--- src/rtl/dmem_arbiter.sv ---
// dmem_arbiter: round-robin sharing of the data-memory port between the core and the loader
module dmem_arbiter #(
    parameter int ADDR_WIDTH = 12,
    parameter int DATA_WIDTH = 32,
    parameter int RD_LAT     = 1,
    parameter int CNT_WIDTH  = 4
) (
    input  logic                  clk_i,
    input  logic                  rst_ni,
    input  logic                  c_req_i,
    input  logic                  c_we_i,
    input  logic [ADDR_WIDTH-1:0] c_addr_i,
    input  logic [DATA_WIDTH-1:0] c_wdata_i,
    output logic                  c_gnt_o,
    output logic                  c_rvalid_o,
    output logic                  c_stall_o,
    input  logic                  l_req_i,
    input  logic                  l_we_i,
    input  logic [ADDR_WIDTH-1:0] l_addr_i,
    input  logic [DATA_WIDTH-1:0] l_wdata_i,
    output logic                  l_gnt_o,
    output logic                  l_rvalid_o,
    input  logic                  l_lock_i,
    output logic [DATA_WIDTH-1:0] rdata_o,
    output logic                  mem_en_o,
    output logic                  mem_we_o,
    output logic [ADDR_WIDTH-1:0] mem_addr_o,
    output logic [DATA_WIDTH-1:0] mem_wdata_o,
    input  logic [DATA_WIDTH-1:0] mem_rdata_i,
    output logic                  busy_o
);
    typedef enum logic [1:0] {IDLE, ISSUE, WAIT} state_t;
    state_t                state_q, state_d;
    logic                  owner_q, rr_q;
    logic                  we_q;
    logic [ADDR_WIDTH-1:0] addr_q;
    logic [DATA_WIDTH-1:0] wdata_q, rdata_q;
    logic [CNT_WIDTH-1:0]  cnt_q;
    logic                  c_rvalid_q, l_rvalid_q;
    logic                  elig_c, elig_l, win_l;

    // owner/rr encoding: 0 = core, 1 = loader; loader wins only if core is not eligible or won last
    assign elig_c = c_req_i & ~l_lock_i;
    assign elig_l = l_req_i;
    assign win_l  = elig_l & (~elig_c | ~rr_q);

    // next-state: one command at a time, reads always pass through WAIT for the capture
    always_comb begin
        state_d = state_q;
        case (state_q)
            IDLE:    state_d = (elig_c | elig_l) ? ISSUE : IDLE;
            ISSUE:   state_d = we_q ? IDLE : WAIT;
            WAIT:    state_d = (cnt_q == '0) ? IDLE : WAIT;
            default: state_d = IDLE;
        endcase
    end

    // state register
    always_ff @(posedge clk_i or negedge rst_ni) begin
        if (!rst_ni) state_q <= IDLE;
        else         state_q <= state_d;
    end

    // command capture, read-latency countdown and read-data return
    always_ff @(posedge clk_i or negedge rst_ni) begin
        if (!rst_ni) begin
            owner_q    <= 1'b0;
            rr_q       <= 1'b1;
            we_q       <= 1'b0;
            addr_q     <= '0;
            wdata_q    <= '0;
            rdata_q    <= '0;
            cnt_q      <= '0;
            c_rvalid_q <= 1'b0;
            l_rvalid_q <= 1'b0;
        end else begin
            c_rvalid_q <= 1'b0;
            l_rvalid_q <= 1'b0;
            if (state_q == IDLE && (elig_c | elig_l)) begin
                owner_q <= win_l;
                rr_q    <= win_l;
                we_q    <= win_l ? l_we_i : c_we_i;
                addr_q  <= win_l ? l_addr_i : c_addr_i;
                wdata_q <= win_l ? l_wdata_i : c_wdata_i;
            end
            if (state_q == ISSUE && !we_q) cnt_q <= CNT_WIDTH'(RD_LAT - 1);
            if (state_q == WAIT) begin
                if (cnt_q == '0) begin
                    rdata_q    <= mem_rdata_i;
                    c_rvalid_q <= ~owner_q;
                    l_rvalid_q <= owner_q;
                end else begin
                    cnt_q <= cnt_q - 1'b1;
                end
            end
        end
    end

    assign mem_en_o    = state_q == ISSUE;
    assign mem_we_o    = we_q;
    assign mem_addr_o  = addr_q;
    assign mem_wdata_o = wdata_q;
    assign c_gnt_o     = mem_en_o & ~owner_q;
    assign l_gnt_o     = mem_en_o & owner_q;
    assign c_rvalid_o  = c_rvalid_q;
    assign l_rvalid_o  = l_rvalid_q;
    assign rdata_o     = rdata_q;
    assign busy_o      = state_q != IDLE;
    assign c_stall_o   = c_req_i & ~(c_gnt_o & c_we_i) & ~c_rvalid_o;
endmodule

--- config.mk ---
export PLATFORM = ihp-sg13g2
export DESIGN_NAME = dmem_arbiter
export DESIGN_NICKNAME = d
export VERILOG_FILES = /design/src/rtl/dmem_arbiter.sv
export SDC_FILE = /design/constraint.sdc
export NUM_CORES = 1
export LEC_CHECK = 0
export BUFFER_PORTS_ARGS = -buffer_cell sg13g2_buf_4
export CORE_MARGIN = 20
export CORE_UTILIZATION = 45
export CTS_BUF_LIST = sg13g2_buf_16
export DETAILED_ROUTE_END_ITERATION = 7
export GPL_TIMING_DRIVEN = 1
export HOLD_SLACK_MARGIN = 0.08
export PLACE_DENSITY = 0.79
export RECOVER_POWER = 25
export SKIP_CTS_REPAIR_TIMING = 1
export SLEW_MARGIN = 15
export SYNTH_ARGS = -nofsm -noshare
export SYNTH_HDL_FRONTEND = slang
export SYNTH_SLANG_ARGS = --single-unit
--- constraint.sdc ---
create_clock -name clk_i -period 2 [get_ports clk_i]
set_input_delay 0.6 -clock clk_i [delete_from_list [all_inputs] [get_ports clk_i]]
set_output_delay 0.6 -clock clk_i [all_outputs]
set_load 0.005 [all_outputs]
==> impl_results.md, run 1 <==
- Run status: complete, but fails checks
- Failing checks: max-fanout violations
- Nets: 751
- Hold path startpoint: mem_wdata_o[1]
- Critical path launch point type: input port
- Total setup violations reported at the end of the flow: 0
- Number of iterations in the first detailed-routing pass: 4
- Setup slack of the critical path after layout: 0.392 ns
- Relative slew slack: 0.895
- Number of buffers added by the clock tree synthesis step: 17
- Flip-flop and latch area: 0.00426 sq mm
- Final count of hold timing violations: 0
- Clk pin slew, worst setup/hold paths: 0.02 ns
- Critical path peak fanout: 2
- Synth-to-Final Area Change: 57.6%
- GRT busiest layer: Metal2
- Starting Density: 0.463
- Count of fill cells added during filler insertion: 634
- Largest net degree at the start of global routing: 17
- Instance count after placement with tap cells included: 605
- Length in cells of the worst reg-to-reg path: 6
- Total leakage power: 364 nW
- Maximum buffer depth of the clock tree: 2
- Number of tap cells inserted: 0
- Setup repair after global routing missed its margin: false
- Depth of the worst hold-timing path: 2
- Number of sinks driven by the clock tree: 87
- IR Drop Worst-Case VDD: 16.7 mV
- Commonest cells after routing, fill and taps aside: sg13g2_buf_4, sg13g2_nand2_1, sg13g2_nand3_1
- I/O Buffers: 210
- Syn Inst Count: 365
- Critical Setup Path Class: input port to output pin
- Worst Max-Slew Pin Slew: 0.262 ns
- Fraction of final layout cells with drive strength greater than 1: 0.365
- R2R setup slack: 0.47 ns
- Die Y-Extent: 164 um
- Worst-case clock skew: 0.00703 ns
- Via count: 3414
- Total wire length after detailed routing: 18600 um
- Wire length of the first global-routing pass: 27500 um
- Nets in the synthesized netlist: 492
- Detail Placement HPWL: 15900 um
- Number of max-fanout violations in the final report: 1
- Power density over the cells: 716 mW/mm^2
- Combined area of the multi-input logic cells: 0.00240 sq mm
- Global routing usage on Metal2: 0.219
- Post-Syn Area per Cell: 19.0 sq um
- Total standard cell area after synthesis: 0.00694 sq mm
- Max Slew Vio Count: 0
- Highest cell delay on the worst timing path: 0.18 ns
- Antenna violations before repair: 0
- Worst hold path endpoint: mem_wdata_o[1]
- Horizontal die dimension: 164 um
- Flip-flop and latch count after synthesis: 87
- Number of antenna-violating nets in the routed design: 0
- Yosys synthesis warning count: 1
- Number of placement rows: 32
- Vias/cell: 5.41
- Source of the worst register-to-register timing path: state_q[0]
- Worst path required time: 1.40 ns
- Number of max-cap violations: 0
- Type of the most critical hold path: flip-flop to flip-flop
- Top-level port count: 211
- Final period utilization: 0.804
- Shortest clock period the worst path allows after layout: 1.61 ns
- DR DRC count: 0
- Final instance count without filler cells: 631
- Clock latency reported for the late side of the worst-skew pair: 0.21 ns
- Core footprint: 0.0150 sq mm
- Drt initial violations: 130
- Final-layout setup total negative slack: 0 ns
- WL/cell: 29.5 um
- CTS tree: built
- Sequence of cells on the critical path: dlygate4sd2_1 > nand2b_1 > a21oi_1 > buf_4
- GRT Util Overall: 0.0930
- Number of global-route vias before repair: 3780
- Htree depth: 4
- Util after Layout: 0.730
- Critical R2R Capture: rdata_o[18]
- Die outline area: 0.0270 sq mm
- Slowest-stage cell, CP: sg13g2_dlygate4sd2_1
- Antenna diode count: 0
- CTS Root Cell: sg13g2_buf_16
- Fraction of the yosys area taken by sequential cells: 0.614
- Pre-CTS setup slack: 0.325 ns
- GR Metal3 Demand/Resource: 0.158
- Most common library cell in the layout ignoring fill and taps: sg13g2_buf_4
- Count of distinct cell types in the synthesized netlist: 24
- Global route overflow: 0
- Data arrival, critical path: 1.01 ns
- Peak Freq: 0.622 GHz
- Capturing element type of the critical path: output pin
- Final RePlAce weighted congestion: 0.606
- Metal4 Use GR: 0.00188
[power by group]
group          total [mW]  internal (mW)  switching [mW]
registers            3.77           3.47           0.298
logic                2.29           1.38           0.907
clock network        1.77           1.24           0.535
total                7.83           6.09            1.74
[worst max-delay path by stage]
stage / from / end / slack [ns] / cells past startpoint
final: c_req_i / c_stall_o / 0.39 / 4
after global routing: c_req_i / mem_addr_o[10] / 0.31 / 7
after CTS: state_q[0] / c_stall_o / 0.39 / 4
after detailed placement: c_req_i / mem_wdata_o[26] / 0.32 / 7
after global placement: c_req_i / mem_wdata_o[5] / 0.36 / 7
after floorplan: c_req_i / mem_addr_o[10] / 0.68 / 6
[synthesized netlist by cell type]
cell | n | share of area
sg13g2_nand2_1 | 96 | 0.10
sg13g2_mux2_2 | 3 | 0.0086
sg13g2_dfrbpq_1 | 87 | 0.61
sg13g2_buf_1 | 9 | 0.0094
sg13g2_buf_8 | 3 | 0.010
sg13g2_o21ai_1 | 7 | 0.0091
sg13g2_nor4_1 | 1 | 0.0016
sg13g2_nor3_1 | 1 | 0.0013
sg13g2_nor3_2 | 1 | 0.0024
sg13g2_a22oi_1 | 1 | 0.0016
sg13g2_nand2b_2 | 1 | 0.0021
sg13g2_a21oi_1 | 2 | 0.0026
sg13g2_buf_2 | 11 | 0.014
sg13g2_and3_1 | 2 | 0.0037
sg13g2_nand3_1 | 93 | 0.12
sg13g2_inv_1 | 5 | 0.0039
sg13g2_nor2_1 | 3 | 0.0031
sg13g2_and2_1 | 2 | 0.0026
sg13g2_mux2_1 | 29 | 0.076
sg13g2_nand2_2 | 1 | 0.0016
sg13g2_nand2b_1 | 2 | 0.0026
sg13g2_or3_2 | 1 | 0.0021
sg13g2_nor2b_1 | 3 | 0.0039
sg13g2_or2_2 | 1 | 0.0016
[logic make-up after synthesis]
group | synth area share
flops | 0.614
mux | 0.0844
compound gates | 0.0133
buf+inv | 0.0379
simple gates | 0.250
[metal layers]
| layer | vias to the layer above | wire length, um |
|---|---|---|
| Metal4 | 0 | 188 |
| Metal5 | - | 0 |
| Metal3 | 45 | 8960 |
| Metal1 | 1836 | - |
| Metal2 | 1533 | 9480 |
[metrics by stage]
| step | hold WS [ns] | power, mW | area, sq um |
|---|---|---|---|
| floorplan | 0.266 | 4.66 | 6940 |
| finish | 0.303 | 7.83 | 10900 |
| global route | 0.319 | 8.19 | 10900 |
| detailed placement | 0.299 | 6.13 | 10200 |
| global placement | 0.291 | 6.05 | 10200 |
| CTS | 0.306 | 7.93 | 11000 |
[critical path, delay by kind of cell]
family / cells / cell delay (ns)
AO/OA/AOI/OAI: 1 / 0.07
AND/OR/NAND/NOR: 1 / 0.06
buffers and inverters: 2 / 0.28
[cell type report]
cell class | count | area share
flip-flops and latches | 87 | 0.389
repair buffers | 263 | 0.314
multi-input cells | 250 | 0.219
clock buffers | 17 | 0.0705
clock inverters | 9 | 0.00448
inverters | 5 | 0.00249
[state kept, by name (all words and copies together) (netlist names)]
name / count
rdata_o: 32
mem_wdata_o: 32
mem_addr_o: 12
mem_we_o: 1
l_rvalid_o: 1
cnt_q: 4
c_rvalid_o: 1
rr_q: 1
owner_q: 1
state_q: 2
No activity file was read; power rests on OpenSTA's default activity.
==> inputs of run 2 (changes only) <==
--- a/config.mk
+++ b/config.mk
@@ -7,7 +7,7 @@
 export LEC_CHECK = 0
 export BUFFER_PORTS_ARGS = -buffer_cell sg13g2_buf_4
 export CORE_MARGIN = 20
-export CORE_UTILIZATION = 45
+export CORE_UTILIZATION = 43
 export CTS_BUF_LIST = sg13g2_buf_16
 export DETAILED_ROUTE_END_ITERATION = 7
 export GPL_TIMING_DRIVEN = 1
==> constraint.sdc (replaced) <==
create_clock -name clk_i -period 1.4 [get_ports clk_i]
set_input_delay 0.42 -clock clk_i [delete_from_list [all_inputs] [get_ports clk_i]]
set_output_delay 0.42 -clock clk_i [all_outputs]
set_load 0.005 [all_outputs]
==> run 2 against run 1 <==
The flow still finishes with violations (max-fanout violations); first-iteration DRC count is 25% lower; critical path depth did not move; sequential share of layout area shrank 0.47 points; total power up 45%; global-route usage fell by 0.18 points; sequential power increased by 43%; final cell count increased by 0.32%; cell area rose by 1.2%; largest cell class unchanged; count of clock-buffer cells in the layout is the same; highest routed layer unchanged; worst hold slack about the same; flip-flop and latch count did not move; largest power group unchanged.
==> impl_results.md, run 2 (same netlist as run 1, synthesis figures left out) <==
- Portion of total power attributed to sequential cells: 0.475
- Horizontal die dimension: 167 um
- Metal4 wire length: 101 um
- Setup repair after global routing missed its margin: false
- CTS tree: built
- Number of tap cells inserted: 0
- Total leakage power: 384 nW
- Worst Max-Slew Pin Slew: 0.236 ns
- Fraction of final layout cells with drive strength greater than 1: 0.401
- Failing checks: max-fanout violations
- Most common library cell in the layout ignoring fill and taps: sg13g2_buf_4
- Instance count after placement with tap cells included: 607
- Clk pin slew, worst setup/hold paths: 0.02 ns
- Worst-case clock skew: 0.0207 ns
- Power after layout: 11.3 mW
- Antenna violations before repair: 0
- Power density over the cells: 1020 mW/mm^2
- Via count: 3420
- Detail Placement HPWL: 15900 um
- Switching part of the total: 0.221
- P_sw: 2.51 mW
- DR DRC count: 0
- Final period utilization: 0.926
- Drt initial violations: 98
- Relative contribution of combinational cells to total power: 0.301
- Total wire length after detailed routing: 18700 um
- Origin of the worst setup path: state_q[0]
- IR Drop Worst-Case VDD: 25.5 mV
- Core footprint: 0.0153 sq mm
- Number of max-fanout violations in the final report: 1
- Die Y-Extent: 167 um
- Worst path required time: 0.98 ns
- Number of global-route vias before repair: 3743
- Relative slew slack: 0.906
- Critical path peak fanout: 4
- Count of fill cells added during filler insertion: 648
- Vias/cell: 5.40
- Final count of hold timing violations: 0
- Capture point of the worst path: c_stall_o
- Clock latency reported for the late side of the worst-skew pair: 0.22 ns
- Number of max-cap violations: 0
- Number of placement rows: 32
- Pre-CTS setup slack: 0.0500 ns
- Final-layout setup total negative slack: 0 ns
- Critical R2R Capture: mem_addr_o[10]
- Peak Freq: 0.771 GHz
- Starting Density: 0.453
- Cell-internal power: 8.82 mW
- Maximum buffer depth of the clock tree: 2
- Capturing element type of the critical path: output pin
- Wl on Metal2: 9650 um
- I/O Buffers: 210
- Synth-to-Final Area Change: 59.5%
- Commonest cells after routing, fill and taps aside: sg13g2_buf_4, sg13g2_nand2_1, sg13g2_nand3_1
- Length in cells of the worst reg-to-reg path: 6
- Die outline area: 0.0279 sq mm
- Nets: 753
- Number of buffers added by the clock tree synthesis step: 17
- WL/cell: 29.5 um
- Critical Setup Path Class: flip-flop to output pin
- Final RePlAce weighted congestion: 0.614
- Max Slew Vio Count: 0
- Number of antenna-violating nets in the routed design: 0
- Shortest clock period the worst path allows after layout: 1.30 ns
- Metal3 WL post-DR: 8940 um
- Wire length of the first global-routing pass: 28300 um
- Global route overflow: 0
- Number of iterations in the first detailed-routing pass: 4
- Antenna diode count: 0
- Htree depth: 4
- Number of sinks driven by the clock tree: 87
- GRT Util Overall: 0.0911
- Critical path launch point type: flip-flop
- Setup slack of the critical path after layout: 0.103 ns
- Run status: complete, but fails checks
- Data arrival, critical path: 0.88 ns
- Top-level port count: 211
- Final instance count without filler cells: 633
- Source of the worst register-to-register timing path: state_q[1]
- R2R setup slack: 0.22 ns
- Largest net degree at the start of global routing: 17
- CTS Root Cell: sg13g2_buf_16
- Clock power frac: 0.224
- Type of the most critical hold path: flip-flop to flip-flop
- Total setup violations reported at the end of the flow: 0
==> run 2: changes by cell type in the layout (fill, tap and decap cells not counted), sizes merged <==
cell         change
buf              +7
dlygate4sd2      -5
==> run 2: worst min-delay path by stage <==
stage,start,end,cells past startpoint
floorplan,owner_q,c_rvalid_o,1
global placement,mem_wdata_o[7],mem_wdata_o[7],2
CTS,mem_addr_o[5],mem_addr_o[5],2
detailed placement,mem_addr_o[5],mem_addr_o[5],2
global route,owner_q,l_rvalid_o,1
finish,mem_wdata_o[5],mem_wdata_o[5],2
==> run 2: worst max-delay path, stage by stage, from the launching register on <==
cell,delay [ns]
sg13g2_dfrbpq_1,0.19
sg13g2_nor2b_1,0.12
sg13g2_nor2b_1,0.16
sg13g2_a21oi_1,0.10
sg13g2_buf_4,0.09
==> run 2: area by class of cell <==
| class | instances | area, sq um | share of cell area |
|---|---|---|---|
| clock buffer | 17 | 771 | 0.0696 |
| multi-input combinational | 250 | 2420 | 0.218 |
| sequential | 87 | 4260 | 0.385 |
| clock inverter | 9 | 49.0 | 0.00442 |
| inverter | 5 | 27.2 | 0.00246 |
| timing repair buffer | 265 | 3550 | 0.320 |
==> run 2: power groups by stage <==
stage	clock (mW)	sequential, mW	combinational, mW
2_1_floorplan	0	5.31	1.34
3_3_place_gp	0	5.37	3.38
3_5_place_dp	0	5.41	3.44
4_1_cts	2.58	5.40	3.46
5_1_grt	2.67	5.48	3.71
6_report	2.53	5.38	3.41
==> run 2: through the flow <==
step	util	instance area, sq um	hold WS, ns
after floorplan	-	6940	0.266
after global placement	0.670	10300	0.291
after detailed placement	0.670	10300	0.300
after CTS	0.724	11100	0.306
after global routing	0.723	11100	0.322
final	0.723	11100	0.303
==> run 2: routing by layer <==
layer,up-vias,track usage,part of all wire
Metal5,-,0,0
Metal4,0,0,0.0054
Metal3,23,0.154,0.48
Metal2,1550,0.218,0.52
Metal1,1847,-,-
